## src/rtl/dmem_arbiter.sv

```systemverilog
`default_nettype none
// ============================================================================
// Module      : dmem_arbiter
// Description : Two-port data-memory arbiter. The processor core and the
//               program-loader/debug port share one fixed-latency memory.
//               Simultaneous requests alternate round-robin. The core is
//               stalled through pcen until its own access completes.
// Revision    : 1.0 - initial release
// ============================================================================
module dmem_arbiter #(
   parameter int LAT = 2                     // memory read latency, 1..15
) (
   input  logic        clk,
   input  logic        rst_n,
   // core port
   input  logic        core_req,
   input  logic        core_we,
   input  logic [31:0] core_addr,
   input  logic [31:0] core_wdata,
   output logic [31:0] core_rdata,
   output logic        core_done,
   // loader / debug port
   input  logic        ld_req,
   input  logic        ld_we,
   input  logic [31:0] ld_addr,
   input  logic [31:0] ld_wdata,
   output logic [31:0] ld_rdata,
   output logic        ld_done,
   // processor stall
   output logic        pcen,
   // memory port
   output logic        mem_en,
   output logic        mem_we,
   output logic [31:0] mem_addr,
   output logic [31:0] mem_wdata,
   input  logic [31:0] mem_rdata
);

   typedef enum logic [1:0] {
      S_IDLE   = 2'd0,
      S_ACCESS = 2'd1,
      S_RESP   = 2'd2
   } state_t;

   localparam logic       c_own_core = 1'b0;
   localparam logic       c_own_ld   = 1'b1;
   localparam logic [3:0] c_lat      = 4'(LAT);

   state_t      r_state;
   state_t      w_state_nxt;
   logic        r_owner;        // requester currently granted
   logic        r_last;         // requester served most recently
   logic        r_we;
   logic [31:0] r_addr;
   logic [31:0] r_wdata;
   logic [3:0]  r_cnt;          // cycles spent in ACCESS
   logic [31:0] r_core_rdata;
   logic [31:0] r_ld_rdata;

   logic        w_any_req;
   logic        w_grant_ld;

   assign w_any_req = core_req | ld_req;

   // Pick the winner: a lone request wins; a tie goes to whoever was not served last.
   always_comb begin
      w_grant_ld = ld_req;
      if (core_req && ld_req) begin
         w_grant_ld = (r_last == c_own_core);
      end
   end

   // State register.
   always_ff @(posedge clk) begin
      if (!rst_n) begin
         r_state <= S_IDLE;
      end else begin
         r_state <= w_state_nxt;
      end
   end

   // Next-state decode and memory/done outputs; outputs forced low while in reset.
   always_comb begin
      w_state_nxt = r_state;
      mem_en      = 1'b0;
      mem_we      = 1'b0;
      mem_addr    = 32'h0;
      mem_wdata   = 32'h0;
      core_done   = 1'b0;
      ld_done     = 1'b0;
      case (r_state)
         S_IDLE: begin
            if (w_any_req) begin
               w_state_nxt = S_ACCESS;
            end
         end
         S_ACCESS: begin
            if (r_cnt == c_lat) begin
               w_state_nxt = S_RESP;
            end
            mem_en    = (r_cnt == 4'd0);
            mem_we    = r_we && (r_cnt == 4'd0);
            mem_addr  = r_addr;
            mem_wdata = r_wdata;
         end
         S_RESP: begin
            w_state_nxt = S_IDLE;
            core_done   = (r_owner == c_own_core);
            ld_done     = (r_owner == c_own_ld);
         end
         default: begin
            w_state_nxt = S_IDLE;
         end
      endcase
      if (!rst_n) begin
         mem_en    = 1'b0;
         mem_we    = 1'b0;
         mem_addr  = 32'h0;
         mem_wdata = 32'h0;
         core_done = 1'b0;
         ld_done   = 1'b0;
      end
   end

   // Latch the granted request, count access cycles, capture read data, track fairness.
   always_ff @(posedge clk) begin
      if (!rst_n) begin
         r_cnt        <= 4'd0;
         r_owner      <= c_own_core;
         r_last       <= c_own_ld;
         r_we         <= 1'b0;
         r_addr       <= 32'h0;
         r_wdata      <= 32'h0;
         r_core_rdata <= 32'h0;
         r_ld_rdata   <= 32'h0;
      end else begin
         case (r_state)
            S_IDLE: begin
               // ACCESS is only ever entered from IDLE, so clearing here clears on entry.
               r_cnt <= 4'd0;
               if (w_any_req) begin
                  r_owner <= w_grant_ld;
                  r_we    <= w_grant_ld ? ld_we    : core_we;
                  r_addr  <= w_grant_ld ? ld_addr  : core_addr;
                  r_wdata <= w_grant_ld ? ld_wdata : core_wdata;
               end
            end
            S_ACCESS: begin
               r_cnt <= r_cnt + 4'd1;
               if ((r_cnt == c_lat) && !r_we) begin
                  if (r_owner == c_own_ld) begin
                     r_ld_rdata <= mem_rdata;
                  end else begin
                     r_core_rdata <= mem_rdata;
                  end
               end
            end
            S_RESP: begin
               r_last <= r_owner;
            end
            default: begin
               r_cnt <= 4'd0;
            end
         endcase
      end
   end

   assign core_rdata = r_core_rdata;
   assign ld_rdata   = r_ld_rdata;

   // The core runs only when it is not asking for memory or its own access is completing.
   assign pcen = rst_n & (~core_req | ((r_state == S_RESP) & (r_owner == c_own_core)));

endmodule
`default_nettype wire

```

## config.mk

```make
export PLATFORM = asap7
export DESIGN_NAME = dmem_arbiter
export DESIGN_NICKNAME = d
export VERILOG_FILES = /design/src/rtl/dmem_arbiter.sv
export SDC_FILE = /design/constraint.sdc
export NUM_CORES = 1
export LEC_CHECK = 0
export BUFFER_PORTS_ARGS = -buffer_cell BUFx2_ASAP7_75t_R
export CORE_ASPECT_RATIO = 1.4
export CORE_MARGIN = 1.5
export CORE_UTILIZATION = 51
export CORNER = BC
export DETAILED_ROUTE_END_ITERATION = 7
export PLACE_DENSITY = 0.92
export SLEW_MARGIN = 40
export SYNTH_ARGS = -nofsm -noshare
export SYNTH_HDL_FRONTEND = slang
export SYNTH_SLANG_ARGS = --single-unit
```

## constraint.sdc

```tcl
# times in ps, capacitances in fF
create_clock -name clk -period 249 [get_ports clk]
set_input_delay 12.45 -clock clk [delete_from_list [all_inputs] [get_ports clk]]
set_output_delay 12.45 -clock clk [all_outputs]
set_load 5 [all_outputs]
```

==> results of run 1 <==
-- worst paths after layout --
check | startpoint | endpoint | slack [ps] | cells past startpoint
worst max-delay path | r_cnt[0]$_SDFFE_PN0N_ | core_rdata[29]$_SDFFE_PN0P_ | 6 | 5
worst min-delay path | mem_rdata[31] | ld_rdata[31]$_SDFFE_PN0P_ | 4 | 4
worst max register to register | r_cnt[0]$_SDFFE_PN0N_ | core_rdata[29]$_SDFFE_PN0P_ | 6 | 5
worst min register to register | r_last$_SDFFE_PN1P_ | r_last$_SDFFE_PN1P_ | 52 | 2
-- power groups by stage --
stage	Sequential, W	Clock, W	Combinational, W
after CTS	0.000982	0.00105	0.000602
after global routing	0.000990	0.00108	0.000716
after floorplan	0.000997	0	0.000403
final	0.000989	0.00106	0.000702
after global placement	0.00101	0	0.000497
after detailed placement	0.00101	0	0.000501
-- registers in the layout (all words and copies together) (netlist names) --
| name | flops |
|---|---|
| r_we | 1 |
| r_addr | 32 |
| ld_rdata | 32 |
| r_state | 2 |
| r_cnt | 4 |
| r_last | 1 |
| r_wdata | 32 |
| r_owner | 1 |
| core_rdata | 32 |
-- synth_stat cells --
master	number
AO21x1	101
DFFHQNx1	137
NAND2x2	1
NOR2x1	68
OR3x4	2
OR5x2	1
XOR2x2	1
BUFx2	53
AND5x2	1
NAND3x1	1
OA21x2	8
INVx1	71
BUFx3	11
AND2x2	71
AND2x4	1
OAI21x1	2
BUFx6f	8
OR4x1	1
AO32x1	1
OA211x2	128
AND3x1	6
AOI21x1	1
NOR3x1	1
AO22x1	1
NAND2x1	66
OR3x1	33
-- layer usage --
metal | track usage, % | part of all wire, % | wire length (um) | vias to the layer above
M4 | 7.48 | 15 | 570 | 224
M5 | 6.05 | 6.8 | 253 | 0
M6 | 0 | 0 | 0 | 0
M1 | - | - | - | 3880
M3 | 27.7 | 51 | 1890 | 1163
M7 | 0 | 0 | 0 | -
M2 | 23.5 | 27 | 1010 | 5347
-- placed cells by master, fill, tap and decap left out, types with 3 or more instances in the layout --
cell / count
BUFx2: 660
DFFHQNx1: 136
OA211x2: 128
AO21x1: 101
AND2x2: 71
INVx1: 70
NOR2x1: 68
NAND2x1: 66
OR3x1: 32
BUFx10: 17
BUFx3: 13
BUFx6f: 9
OA21x2: 8
AND3x1: 6
BUFx24: 4
INVx3: 3
CKINVDCx5p33: 3
-- repair_timing --
| item | CTS | global route |
|---|---|---|
| setup buffers | 0 | 2 |
| pin swaps | 0 | 1 |
| gates resized for setup | 4 | 5 |
| endpoints found under the hold margin | 133 | 68 |
| setup endpoints to repair | 30 | 53 |
| hold buffers | 236 | 128 |
| gates cloned | 0 | 0 |
-- final cells by class --
| cell class | instances | area (sq um) |
|---|---|---|
| timing repair buffer | 683 | 50.8 |
| multi-input combinational | 496 | 48.1 |
| sequential | 137 | 40.0 |
| fill | 591 | 35.4 |
| clock buffer | 22 | 5.35 |
| tap | 120 | 3.50 |
| inverter | 71 | 3.12 |
| clock inverter | 10 | 1.85 |
-- worst max-delay path, delay by kind of cell, from the launching register on --
kind            cells  cell delay (ps)
compound gates      1               40
buf+inv             1               15
flops               1               58
simple gates        3              117
-- kinds of logic after synthesis --
group / after synthesis / synth area share (%)
AO/OA/AOI/OAI: 242 / 25.9
flip-flops: 137 / 41.1
AND/OR/NAND/NOR: 253 / 23.4
buffers and inverters: 143 / 9.37
XOR/XNOR: 1 / 0.165
-- metrics by stage --
stage	util, %	instances	cell area, sq um	total power (W)
finish	81.2	1539	153	0.00275
global route	81.2	1539	153	0.00278
floorplan	-	776	97.1	0.00140
CTS	76.0	1409	143	0.00263
global placement	63.0	1141	119	0.00150
detailed placement	63.0	1141	119	0.00151
==> impl_metrics.yaml, run 1 <==
synth:
  yosysWarnings: 1
  ys_types: 26
  syn_area_sq_um: 97.1
  synth_top_area_share_pct: 41.1
  synthTopCellsByArea: "DFFHQNx1, OA211x2, AO21x1"
  synthCells: 776
  synth_largest_area_cell: "DFFHQNx1"
  ys_seq_area_share_pct: 41.1
  syn_area_per_cell_sq_um: 0.125
  syn-num-nets: 942
  ys_ff_latch: 137
power_and_ir_drop:
  clockPowerShare_pct: 38.5
  comb_power_share_pct: 25.5
  p_per_area_nw_per_um2: 18000
  internal_power_w: 0.00195
  leakagePower_nw: 101
  switching_share_pct: 28.8
  p_sw_w: 0.000792
  irDropWorstVdd_uv: 7420
  seqPwrFrac_pct: 36.0
route:
  antenna_left: 0
  routed_wl_mm: 3.72
  vias: 10614
  drc: 0
  vias_per_cell: 6.90
  wl_per_cell_um: 2.42
  first_pass_iters: 4
  drt-initial-drc-count: 304
worst_setup_path:
  slowest_delay_ps: 58
  path_max_fanout: 32
  cp.arrival_ps: 300
  worstSetupEndpointType: "register"
  path_cells: "AND3x1 -> AND5x2 -> NAND2x2 -> OA211x2 -> BUFx2"
  required_ps: 305
  start_kind: "register"
  crit_type: "register to register"
  cpMaxStageDelayCell: "DFFHQNx1"
finish:
  drive_above_1_share_pct: 65.7
  diodes: 0
  final_nets: 1572
  syn2layout_area_growth_pct: 57.2
sta:
  period_share_pct: 97.8
  hold_violations: 0
  tns_ps: 0
  worst_pin_slew_ps: 121
  setup_viol: 0
  finClkSkew_ps: 4.21
  rsz0062_at_grt: "no"
  hold_slack_ps: 3.80
  slew_viol_final: 0
  fin_ws_ps: 5.58
  fmax_mhz: 4110
  slew_headroom_pct: 62.1
  finalCriticalPeriod_ps: 243
cts:
  path_clk_slew_ps: 12
  clock_path_buffers: 2
  clk_latency_ps: 62
  htreeDepth: 4
  cts_tree: "built"
  clockRootBuffer: "BUFx4"
  cts.sink_count: 137
  cts_buffers: 17
outcome:
  outcome: "complete, no violations"
floorplan:
  ioPinCount: 299
  die_x_um: 14.7
  die_h_um: 19.3
  rows: 60
  start_util_pct: 51.6
  die_area_sq_um: 283
  core_area_sq_um: 188
grt:
  grt_pass1_wl_mm: 4.75
  grt_overflow: 0
  grt_pass1_vias: 9248
  grt_max_degree: 65
  grt_usage_pct: 13.2
job:
  drv_cap: 0
place:
  post-place-ws_ps: 18.4
  routabilityCongestion: 0.574
  io_buffer_count: 298
  dpl.hpwl_mm: 1.96
worst_hold_path:
  min_path_type: "input pin to register"
Note: power is estimated with default switching activity, not from simulation.
==> run 2, diff against run 1 <==
--- a/config.mk
+++ b/config.mk
@@ -8,10 +8,10 @@
 export BUFFER_PORTS_ARGS = -buffer_cell BUFx2_ASAP7_75t_R
 export CORE_ASPECT_RATIO = 1.4
 export CORE_MARGIN = 1.5
-export CORE_UTILIZATION = 51
+export CORE_UTILIZATION = 54
 export CORNER = BC
 export DETAILED_ROUTE_END_ITERATION = 7
-export PLACE_DENSITY = 0.92
+export PLACE_DENSITY = 0.95
 export SLEW_MARGIN = 40
 export SYNTH_ARGS = -nofsm -noshare
 export SYNTH_HDL_FRONTEND = slang
==> constraint.sdc (replaced) <==
# times in ps, capacitances in fF
create_clock -name clk -period 310 [get_ports clk]
set_input_delay 15.5 -clock clk [delete_from_list [all_inputs] [get_ports clk]]
set_output_delay 15.5 -clock clk [all_outputs]
set_load 5 [all_outputs]
==> impl_metrics.yaml, run 2 (synthesized netlist as in run 1, its figures left out) <==
sta:
  finClkSkew_ps: 3.73
  slew_headroom_pct: 12.7
  tns_ps: 0
  worst_pin_slew_ps: 279
  period_share_pct: 95.9
  finalCriticalPeriod_ps: 297
  fmax_mhz: 3360
  rsz0062_at_grt: "no"
  slew_viol_final: 0
  hold_violations: 0
  setup_viol: 0
grt:
  grt_max_degree: 137
  grt_pass1_vias: 9235
  grt_pass1_wl_mm: 4.83
  grt_usage_pct: 13.8
  grt_overflow: 0
floorplan:
  start_util_pct: 55.0
  die_h_um: 18.9
  die_area_sq_um: 270
  die_x_um: 14.3
  core_area_sq_um: 177
  rows: 58
  ioPinCount: 299
worst_setup_path:
  start_kind: "register"
  required_ps: 295
  slowest_delay_ps: 60
  path_max_fanout: 20
  reg2reg_setup_slack_ps: 44
  worst_r2r_startpoint: "r_state[0]$_SDFFE_PN0P_"
  worstSetupEndpointType: "output port"
  cpMaxStageDelayCell: "OR3x2"
  cp.arrival_ps: 282
  r2r-end: "r_addr[27]$_SDFFE_PN0P_"
  reg2regPathDepth: 6
  crit_type: "register to output port"
  path_cells: "INVx1 -> OR3x2 -> BUFx3 -> NOR2x1 -> BUFx2"
route:
  antenna_left: 0
  wl_per_cell_um: 2.45
  vias_per_cell: 7.02
  vias: 10666
  drc: 0
  routed_wl_mm: 3.73
  drt-initial-drc-count: 298
  first_pass_iters: 4
power_and_ir_drop:
  p_per_area_nw_per_um2: 14500
  leakagePower_nw: 99.2
  irDropWorstVdd_uv: 11500
finish:
  layout_common_cells: "BUFx2, DFFHQNx1, OA211x2"
  final_nets: 1556
  multi_input_comb_area_sq_um: 48.1
  drive_above_1_share_pct: 65.1
  final_area_sq_um: 150
  syn2layout_area_growth_pct: 54.2
  diodes: 0
  seqCellArea_sq_um: 39.9
  fillers: 578
  final_common_cell: "BUFx2"
cts:
  cts_buffers: 17
  path_clk_slew_ps: 12
  htreeDepth: 4
  cts.sink_count: 137
  clk_latency_ps: 62
  clockRootBuffer: "BUFx4"
  clock_path_buffers: 2
  cts_tree: "built"
  post_cts_resized: 0
worst_hold_path:
  min_path_type: "input pin to register"
  min_path_cells: 4
  min_from: "ld_wdata[7]"
  hold_end: "r_wdata[7]$_SDFFE_PN0P_"
place:
  dpl.hpwl_mm: 1.86
  routabilityCongestion: 0.554
  io_buffer_count: 298
  place_area_sq_um: 118
outcome:
  outcome: "complete, no violations"
job:
  drv_cap: 0
[run 2: area by class of cell]
cell class                 instances  area share (%)
timing repair buffer             667            32.8
multi-input combinational        496            32.1
sequential                       137            26.7
clock buffer                      24            3.53
tap                              116            2.26
inverter                          71            2.07
clock inverter                     8           0.545
[run 2: report_power, final]
group,total [W],switching [W],internal (W),leakage (nW)
Sequential,0.000795,0.0000516,0.000744,22.3
Combinational,0.000565,0.000257,0.000308,71.2
Clock,0.000812,0.000308,0.000504,5.77
[run 2: worst max path at each step]
stage                                     end  cells after the start                    start  slack, ps
floorplan            ld_rdata[1]$_SDFFE_PN0P_                      5  r_state[1]$_SDFFE_PN0P_        118
global placement    ld_rdata[26]$_SDFFE_PN0P_                      5  r_state[1]$_SDFFE_PN0P_         81
detailed placement  ld_rdata[26]$_SDFFE_PN0P_                      5  r_state[1]$_SDFFE_PN0P_         79
CTS                               mem_addr[6]                      5  r_state[1]$_SDFFE_PN0P_         17
global route                    mem_wdata[18]                      5  r_state[1]$_SDFFE_PN0P_          4
finish                          mem_wdata[20]                      5  r_state[1]$_SDFFE_PN0P_         13
[run 2: per-layer routing]
metal	up-vias	track usage, %	wire length (um)
M2	5380	25.0	1060
M7	-	0	0
M1	3848	-	-
M3	1200	27.9	1850
M5	0	6.62	226
M4	238	8.28	589
M6	0	0	0
[run 2: through the flow]
stage / setup WS [ps] / hold slack (ps) / util (%) / std cells / power [W]
finish: 12.7 / 1.37 / 84.7 / 1519 / 0.00217
CTS: 17.4 / -14.6 / 79.7 / 1396 / 0.00208
global route: 4.28 / -0.755 / 84.7 / 1519 / 0.00220
floorplan: 118 / 21.5 / - / 776 / 0.00112
global placement: 80.8 / 38.9 / 66.6 / 1131 / 0.00121
detailed placement: 79.3 / 39.1 / 66.6 / 1131 / 0.00121
[run 2: repair_timing]
action / CTS / global route
setup buffers: 0 / 0
hold buffers: 233 / 123
hold endpoints to repair: 131 / 63
[run 2: critical path, delay by kind of cell, from the launching register on]
kind	cells	cell delay, ps
AND/OR/NAND/NOR	2	72
flip-flops	1	52
buffers and inverters	3	88
